**src/rtl/load_store_unit.sv**
```systemverilog
`default_nettype none
// ============================================================================
// Module      : load_store_unit
// Description : Memory-stage load/store unit. Issues one byte/half/word access
//               on a req/gnt/rvalid data bus, formats load data and stalls the
//               pipeline until the access completes. Misaligned accesses are
//               flagged without bus traffic.
//               Optional macro LSU_TIMEOUT_EN: abort REQ/RESP after
//               TIMEOUT_CYCLES cycles and pulse BusErrM.
// Revision    : 1.0 - initial release
// ============================================================================
module load_store_unit #(
    parameter int ADDR_W         = 32,
    parameter int TIMEOUT_CYCLES = 255
) (
    input  logic              clk,
    input  logic              rst,
    input  logic              MemReadM,
    input  logic              MemWriteM,
    input  logic [1:0]        MemSizeM,
    input  logic              LoadUnsignedM,
    input  logic [ADDR_W-1:0] AddrM,
    input  logic [31:0]       WriteDataM,
    output logic [31:0]       ReadDataM,
    output logic              StallLSU,
    output logic              MisalignM,
    output logic              BusErrM,
    output logic              bus_req,
    output logic              bus_we,
    output logic [ADDR_W-1:0] bus_addr,
    output logic [31:0]       bus_wdata,
    output logic [3:0]        bus_be,
    input  logic              bus_gnt,
    input  logic              bus_rvalid,
    input  logic [31:0]       bus_rdata
);

    typedef enum logic [1:0] {
        IDLE = 2'd0,
        REQ  = 2'd1,
        RESP = 2'd2,
        DONE = 2'd3
    } state_t;

    state_t            r_state;
    state_t            w_next;

    logic              w_access;
    logic              w_is_byte;
    logic              w_is_half;
    logic              w_misalign;
    logic [3:0]        w_be;
    logic [31:0]       w_wdata;
    logic [31:0]       w_shift;
    logic [31:0]       w_load;
    logic              w_timeout;

    logic [ADDR_W-1:0] r_addr;
    logic [1:0]        r_off;
    logic              r_byte;
    logic              r_half;
    logic              r_uns;
    logic              r_we;
    logic [3:0]        r_be;
    logic [31:0]       r_wdata;
    logic [31:0]       r_rdata;
    logic              r_misalign;

    // Decode the incoming request: size, alignment, lane enables and store data
    always_comb begin
        w_access  = MemReadM | MemWriteM;
        w_is_byte = (MemSizeM == 2'b01);
        w_is_half = (MemSizeM == 2'b10);
        // Size 00 falls into the word case together with 11
        w_misalign = (w_is_half & AddrM[0]) |
                     (~w_is_byte & ~w_is_half & (AddrM[1:0] != 2'b00));
        if (w_is_byte) begin
            w_be    = 4'b0001 << AddrM[1:0];
            w_wdata = {4{WriteDataM[7:0]}};
        end else if (w_is_half) begin
            w_be    = 4'b0011 << {AddrM[1], 1'b0};
            w_wdata = {2{WriteDataM[15:0]}};
        end else begin
            w_be    = 4'b1111;
            w_wdata = WriteDataM;
        end
    end

    // Select the addressed lane of the read data and extend it to 32 bits
    always_comb begin
        w_shift = bus_rdata >> {r_off, 3'b000};
        if (r_byte) begin
            w_load = {{24{~r_uns & w_shift[7]}}, w_shift[7:0]};
        end else if (r_half) begin
            w_load = {{16{~r_uns & w_shift[15]}}, w_shift[15:0]};
        end else begin
            w_load = bus_rdata;
        end
    end

`ifdef LSU_TIMEOUT_EN
    localparam int c_TCNT_W = $clog2(TIMEOUT_CYCLES + 1);

    logic [c_TCNT_W-1:0] r_tcnt;
    logic                r_buserr;

    // Count cycles spent waiting on the bus; cleared whenever not waiting
    always_ff @(posedge clk) begin
        if (rst || !((r_state == REQ) || (r_state == RESP))) begin
            r_tcnt <= '0;
        end else begin
            r_tcnt <= r_tcnt + 1'b1;
        end
    end

    // Timeout fires on the TIMEOUT_CYCLES-th waiting cycle
    always_comb begin
        w_timeout = ((r_state == REQ) || (r_state == RESP)) &&
                    (r_tcnt == c_TCNT_W'(TIMEOUT_CYCLES - 1));
    end

    // Bus error flag is high only during the DONE cycle of an aborted access
    always_ff @(posedge clk) begin
        if (rst) begin
            r_buserr <= 1'b0;
        end else begin
            r_buserr <= ((r_state == REQ)  && !bus_gnt    && w_timeout) ||
                        ((r_state == RESP) && !bus_rvalid && w_timeout);
        end
    end

    assign BusErrM = r_buserr;
`else
    assign w_timeout = 1'b0;
    assign BusErrM   = 1'b0;
`endif

    // State register
    always_ff @(posedge clk) begin
        if (rst) begin
            r_state <= IDLE;
        end else begin
            r_state <= w_next;
        end
    end

    // Next-state logic; a completing handshake wins over a coincident timeout
    always_comb begin
        w_next = r_state;
        case (r_state)
            IDLE: begin
                if (w_access) begin
                    w_next = w_misalign ? DONE : REQ;
                end
            end
            REQ: begin
                if (bus_gnt) begin
                    w_next = r_we ? DONE : RESP;
                end else if (w_timeout) begin
                    w_next = DONE;
                end
            end
            RESP: begin
                if (bus_rvalid || w_timeout) begin
                    w_next = DONE;
                end
            end
            default: begin
                w_next = IDLE;
            end
        endcase
    end

    // Capture request fields on issue and the formatted result on completion
    always_ff @(posedge clk) begin
        if (rst) begin
            r_addr     <= '0;
            r_off      <= 2'b00;
            r_byte     <= 1'b0;
            r_half     <= 1'b0;
            r_uns      <= 1'b0;
            r_we       <= 1'b0;
            r_be       <= 4'b0000;
            r_wdata    <= 32'h0;
            r_rdata    <= 32'h0;
            r_misalign <= 1'b0;
        end else begin
            r_misalign <= 1'b0;
            case (r_state)
                IDLE: begin
                    if (w_access && w_misalign) begin
                        r_rdata    <= 32'h0;
                        r_misalign <= 1'b1;
                    end else if (w_access) begin
                        r_addr  <= {AddrM[ADDR_W-1:2], 2'b00};
                        r_off   <= AddrM[1:0];
                        r_byte  <= w_is_byte;
                        r_half  <= w_is_half;
                        r_uns   <= LoadUnsignedM;
                        r_we    <= MemWriteM;
                        r_be    <= w_be;
                        r_wdata <= w_wdata;
                    end
                end
                REQ: begin
                    if (!bus_gnt && w_timeout) begin
                        r_rdata <= 32'h0;
                    end
                end
                RESP: begin
                    if (bus_rvalid) begin
                        r_rdata <= w_load;
                    end else if (w_timeout) begin
                        r_rdata <= 32'h0;
                    end
                end
                default: begin
                end
            endcase
        end
    end

    assign StallLSU  = ((r_state == IDLE) && w_access) ||
                       (r_state == REQ) || (r_state == RESP);
    assign bus_req   = (r_state == REQ);
    assign bus_we    = r_we;
    assign bus_addr  = r_addr;
    assign bus_be    = r_be;
    assign bus_wdata = r_wdata;
    assign ReadDataM = r_rdata;
    assign MisalignM = r_misalign;

endmodule
`default_nettype wire

```
**config.mk**
```make
export PLATFORM = asap7
export DESIGN_NAME = load_store_unit
export DESIGN_NICKNAME = d
export VERILOG_FILES = /design/src/rtl/load_store_unit.sv
export SDC_FILE = /design/constraint.sdc
export NUM_CORES = 1
export LEC_CHECK = 0
export BUFFER_PORTS_ARGS = -buffer_cell BUFx2_ASAP7_75t_R
export CAP_MARGIN = 0
export CORE_MARGIN = 0.75
export CORE_UTILIZATION = 56
export CORNER = TC
export CTS_CLUSTER_DIAMETER = 40
export DETAILED_ROUTE_END_ITERATION = 16
export PLACE_DENSITY = 0.87
export SLEW_MARGIN = 0
export SYNTH_ARGS = -nofsm -noshare
export SYNTH_HDL_FRONTEND = slang
export SYNTH_SLANG_ARGS = --single-unit
```
**constraint.sdc**
```tcl
# times in ps, capacitances in fF
create_clock -name clk -period 600 [get_ports clk]
set_clock_uncertainty 20 [all_clocks]
set_input_delay 60 -clock clk [delete_from_list [all_inputs] [get_ports clk]]
set_output_delay 60 -clock clk [all_outputs]
set_load 2 [all_outputs]
```
==> flow_summary.ini, run 1 <==
[sta]
rsz0062_at_grt = no
tightest_slew_ps = 202
hold_viol = 0
setup_tns_ps = 0
fin_crit_sh = 0.643
setup_viol = 0
fmax_mhz = 2590
slew-limit-headroom = 0.368
setup_ws_ps = 214
fin_hold_ws_ps = 5.08
slew_viol_final = 0
min_period_ps = 386

[global_routing]
grt_max_degree = 65
grt-ovfl-total = 0
grt_pass1_vias = 6356
grtUsageTotal = 0.124
grt_pass1_wl_um = 2870

[setup_path]
cp-end-kind = register
cp_max_fo = 30
crit_chain = NOR2x1 > AO21x2 > AOI211x1 > AO21x2 > AO221x2
slowest_stage = DFFHQNx1
cpLargestDelayFamily = compound AO/OA/AOI/OAI gates
slowest_delay_ps = 140
critPathArrivalTime_ps = 420
crit_type = reg -> reg
critPathLaunchType = register
cp.required_ps = 634
path_common_cell = AO21x2
worst-path-buf-inv = 0

[hold_path]
hold_path.class = in -> reg

[routing]
ant_nets = 0
wl_um = 1820
routed-wl-m3_um = 883
dr.pass1.iters = 4
vias = 6607
drc = 0
avgRoutedWirePerCell_um = 1.94
wl_m2_um = 620
drtIter0Drc = 191
routed_via_density = 7.04
wl_m4_um = 239

[floorplan]
die_width_um = 13.4
core-area_sq_um = 138
rows = 43
pin_count = 210
die_area_sq_um = 179
initial_core_util = 0.574
die_height_um = 13.4

[logic_synthesis]
yosys.area.top_type = DFFHQNx1
synth.area.top_cells = DFFHQNx1, OA211x2, NAND2x1
ys_seq_area_frac = 0.394
synthTopCellsByCount = INVx1, DFFHQNx1, OA211x2
synth_cells = 637
synthFlopType = DFFHQNx1
async_flop_share = 0
netlist.area_leader.share = 0.394
ys.warnings.count = 1
synth-seq-cells = 107
synth_area_per_cell_sq_um = 0.124
synth.distinct_cells = 31
netlist_area_sq_um = 79.2
synth.most_common_cell = INVx1

[finish]
area_growth_pct = 22.7
nNetsFinal = 953
final_cell_area_sq_um = 97.2
antennaDiodeCount = 0
fillers = 665
final_cells = 939
final_layout_size_suffix_gt1_frac = 0.476

[clocking]
cts.path.max_buffers = 2
cts_buffers = 9
clk_latency_ps = 67
clk_pin_slew_ps = 31
cts_resized = 0
tritoncts = done
cts_htree_levels = 3
root_buffer = BUFx4
cts.sinks = 107

[placement]
buffer_ports.inserted = 206
dp.cells = 886
post-place-ws_ps = 193
placed_area_sq_um = 92.3
dpl.hpwl_um = 1350
gp_congestion = 0.561

[flow_run]
drv_cap = 0

[power]
peakVddDrop_v = 0.00274
p_leak_nw = 84.8
power.density_nw_per_um2 = 5570

[outcome]
status = complete, no violations
## logic make-up (layout without fill, tap and decap cells)
family	count (synthesis)	in the layout	share of synthesized area
flops	107	107	0.394
simple gates	149	149	0.165
buf+inv	165	379	0.127
other cells	1	3	0.000552
compound gates	214	214	0.311
xor+xnor	1	1	0.00203
## where the power goes
part	total, mW	leakage [nW]	internal (mW)	switching, mW
Combinational	0.156	58.4	0.0784	0.0779
Clock	0.126	2.50	0.0546	0.0715
Sequential	0.259	23.9	0.242	0.0178
Total	0.542	84.8	0.375	0.167
## cells in the final DEF, fill, tap and decap left out, types with 2 or more instances in the layout
cell type,Yosys,final
AO22x1,14,14
BUFx3,10,2
AO21x1,59,59
BUFx6f,4,2
TIELOx1,1,3
INVx2,2,3
BUFx4,0,9
INVx1,113,112
BUFx2,30,244
NOR2x1,8,8
NAND2x1,76,76
AOI221x1,4,4
INVx3,1,2
OR2x2,9,9
AO32x1,8,8
BUFx4f,0,2
AND3x1,29,29
AO221x1,13,13
DFFHQNx1,107,107
OR3x1,2,2
AO21x2,2,2
AOI21x1,7,7
OA21x2,13,13
AO221x2,10,10
AND2x2,24,24
AOI211x1,2,2
OA211x2,79,79
## layout make-up
| cell class | count | area (sq um) | area share |
|---|---|---|---|
| Multi-Input combinational cell | 364 | 37.9 | 0.390 |
| Tap cell | 86 | 2.51 | 0.0258 |
| Sequential cell | 107 | 31.2 | 0.321 |
| Clock inverter | 3 | 0.510 | 0.00525 |
| Tie cell | 3 | 0.131 | 0.00135 |
| Clock buffer | 13 | 1.66 | 0.0171 |
| Timing Repair Buffer | 247 | 18.2 | 0.187 |
| Inverter | 116 | 5.15 | 0.0529 |
## stage by stage
| step | power, mW | utilization |
|---|---|---|
| 2_1_floorplan | 0.385 | - |
| 3_3_place_gp | 0.417 | 0.669 |
| 3_5_place_dp | 0.419 | 0.669 |
| 4_1_cts | 0.541 | 0.702 |
| 5_1_grt | 0.558 | 0.705 |
| 6_report | 0.542 | 0.705 |
## state kept, by name, indices dropped and copies added (netlist names)
signal	cells
MisalignM	1
ReadDataM	32
bus_addr	30
bus_be	4
bus_wdata	32
bus_we	1
r_byte	1
r_half	1
r_off	2
r_state	2
r_uns	1
## layer usage
| metal | GRT usage | vias up | part of all wire |
|---|---|---|---|
| M3 | 0.250 | 544 | 0.49 |
| M6 | 0 | 0 | 0 |
| M5 | 0.0392 | 0 | 0.041 |
| M4 | 0.0454 | 126 | 0.13 |
| M7 | 0 | - | 0 |
| M1 | - | 2581 | - |
| M2 | 0.268 | 3356 | 0.34 |
## final timing paths
path,to,start,slack [ps],cells after the start
worst max-delay path,ReadDataM[18]$_SDFFE_PP0P_,r_off[0]$_SDFFE_PP0P_,214,5
worst min-delay path,bus_wdata[7]$_SDFFE_PP0P_,WriteDataM[7],5,2
worst max register to register,ReadDataM[18]$_SDFFE_PP0P_,r_off[0]$_SDFFE_PP0P_,214,5
worst min register to register,bus_be[2]$_SDFFE_PP0P_,bus_be[2]$_SDFFE_PP0P_,41,1
## repair_timing
action	in CTS	in global routing
setup buffers	0	0
hold buffers	31	6
hold endpoints to repair	35	6
(Power assumes the default switching activity.)
==> inputs of run 2 (changes only) <==
--- a/config.mk
+++ b/config.mk
@@ -8,11 +8,11 @@
 export BUFFER_PORTS_ARGS = -buffer_cell BUFx2_ASAP7_75t_R
 export CAP_MARGIN = 0
 export CORE_MARGIN = 0.75
-export CORE_UTILIZATION = 56
+export CORE_UTILIZATION = 52
 export CORNER = TC
 export CTS_CLUSTER_DIAMETER = 40
 export DETAILED_ROUTE_END_ITERATION = 16
-export PLACE_DENSITY = 0.87
+export PLACE_DENSITY = 0.82
 export SLEW_MARGIN = 0
 export SYNTH_ARGS = -nofsm -noshare
 export SYNTH_HDL_FRONTEND = slang
==> constraint.sdc (replaced) <==
# times in ps, capacitances in fF
create_clock -name clk -period 385 [get_ports clk]
set_clock_uncertainty 20 [all_clocks]
set_input_delay 38.5 -clock clk [delete_from_list [all_inputs] [get_ports clk]]
set_output_delay 38.5 -clock clk [all_outputs]
set_load 2 [all_outputs]
==> run 2 against run 1 <==
Via count up 7.3%. Flip-flop and latch count unchanged. Core utilization is 0.61 points lower. Highest routed layer unchanged. Global-route usage increased by 0.074 points. Clock power is 81% higher. Die area increased by 6.8%. Sequential power grew 55%. Largest power group unchanged. Sequential share of layout area is 2.2 points lower. Combinational power grew 71%. Largest cell class unchanged.
==> flow_summary.ini, run 2 (synthesis gave the netlist of run 1 again) <==
[clocking]
cts_buffers = 9
clk_pin_slew_ps = 31
cts.path.max_buffers = 2
cts.sinks = 107
cts_resized = 0
clk_latency_ps = 67
cts_htree_levels = 3
root_buffer = BUFx4
postCtsSetupBuffers = 0
tritoncts = done

[global_routing]
grt-ovfl-total = 0
grt_pass1_wl_um = 3100
grt_pass1_vias = 6713
grtUsageTotal = 0.124
grt_max_degree = 67

[sta]
slew_viol_final = 0
rsz0062_at_grt = no
setup_viol = 0
fin_hold_ws_ps = 4.62
hold_viol = 0
tightest_slew_ps = 144
min_period_ps = 326
fmax_mhz = 3060
fin_crit_sh = 0.848
setup_tns_ps = 0
slew-limit-headroom = 0.548

[power]
total_power_mw = 0.895
peakVddDrop_v = 0.00307
p_leak_nw = 92.5
power.density_nw_per_um2 = 8570

[setup_path]
cp_max_fo = 41
setup.worst_path.end = ReadDataM[15]$_SDFFE_PP0P_
cp-end-kind = register
r2r_cells = 5
slowest_delay_ps = 77
slowest_stage = AND2x2
r2r_setup_slack_ps = 59
r2r-end = ReadDataM[15]$_SDFFE_PP0P_
critPathArrivalTime_ps = 359
crit_type = reg -> reg
crit_start = r_state[1]$_SDFFE_PP0P_
critPathLaunchType = register
cp.required_ps = 418
reg2reg_from = r_state[1]$_SDFFE_PP0P_
crit_chain = INVx1 > AND3x1 > AND2x2 > OA211x2 > AO221x1

[finish]
antennaDiodeCount = 0
area_growth_pct = 32.0
final_layout_size_suffix_gt1_frac = 0.528
nNetsFinal = 1047
final_cell_area_sq_um = 105
layout_commonest_cell = BUFx2
layout_common_cells = BUFx2, INVx1, DFFHQNx1, OA211x2, NAND2x1

[floorplan]
die_width_um = 13.8
core-area_sq_um = 150
initial_core_util = 0.529
die_height_um = 13.8
die_area_sq_um = 192
pin_count = 210
rows = 45

[placement]
dpl.hpwl_um = 1410
buffer_ports.inserted = 206
gp_congestion = 0.587
placed_area_sq_um = 93.1

[routing]
wl_m2_um = 652
routed-wl-m3_um = 1020
avgRoutedWirePerCell_um = 1.93
routed_via_density = 6.84
ant_nets = 0
dr.pass1.iters = 4
wl_m4_um = 234
drtIter0Drc = 195
vias = 7088
drc = 0
wl_um = 2000

[outcome]
status = complete, no violations

[hold_path]
hold_path.class = in -> reg

[flow_run]
drv_cap = 0
[run 2: changes by cell type in the layout (fill, tap and decap cells not counted)]
cell / change
BUFx2: +87
BUFx3: +7
BUFx10: +1
BUFx24: +1
BUFx4f: -1
CKINVDCx5p33: -1
INVx3: -1
INVx5: +1
[run 2: through the flow]
step / utilization / worst slack [ps] / cells
6_report: 0.699 / 58.6 / 1037
5_1_grt: 0.699 / 51.5 / 1037
4_1_cts: 0.693 / 65.1 / 1025
3_5_place_dp: 0.622 / 58.3 / 897
3_3_place_gp: 0.622 / 64.3 / 897
2_1_floorplan: - / 86.6 / 639
[run 2: area by class of cell]
type / count / area (sq um)
inverters: 116 / 5.15
flip-flops and latches: 107 / 31.2
multi-input cells: 364 / 37.9
well taps: 90 / 2.62
clock inverters: 2 / 0.219
fillers: 668 / 45.1
clock buffers: 14 / 2.19
tie cells: 3 / 0.131
repair buffers: 341 / 25.1
[run 2: how the worst min path moves through the flow]
stage | end | depth (start not counted) | from
floorplan | bus_we$_SDFFE_PP0P_ | 2 | MemWriteM
global placement | bus_be[0]$_SDFFE_PP0P_ | 1 | bus_be[0]$_SDFFE_PP0P_
detailed placement | bus_be[2]$_SDFFE_PP0P_ | 1 | bus_be[2]$_SDFFE_PP0P_
CTS | r_off[1]$_SDFFE_PP0P_ | 3 | AddrM[1]
global route | bus_wdata[31]$_SDFFE_PP0P_ | 3 | WriteDataM[31]
finish | r_half$_SDFFE_PP0P_ | 4 | rst
[run 2: routing by layer]
layer,up-vias,part of all wire,track usage
M1,2769,-,-
M2,3650,0.33,0.254
M3,542,0.51,0.265
M4,127,0.12,0.0408
M5,0,0.046,0.0423
M6,0,0,0
M7,-,0,0
[run 2: where the power goes]
part           total (mW)  leakage [nW]  internal (mW)  switching [mW]
Combinational       0.266          65.3          0.136           0.131
Sequential          0.401          23.9          0.376          0.0243
Clock               0.228          3.30          0.116           0.113
[run 2: critical path, delay by kind of cell (launching register included)]
family	cells	cell delay, ps
compound gates	2	65
buf+inv	1	29
flops	1	59
simple gates	2	130
[run 2: what timing repair did]
item / 4_1_cts / 5_1_grt
hold buffers: 112 / 12
endpoints found under the setup margin: 0 / 0
hold endpoints to repair: 75 / 13
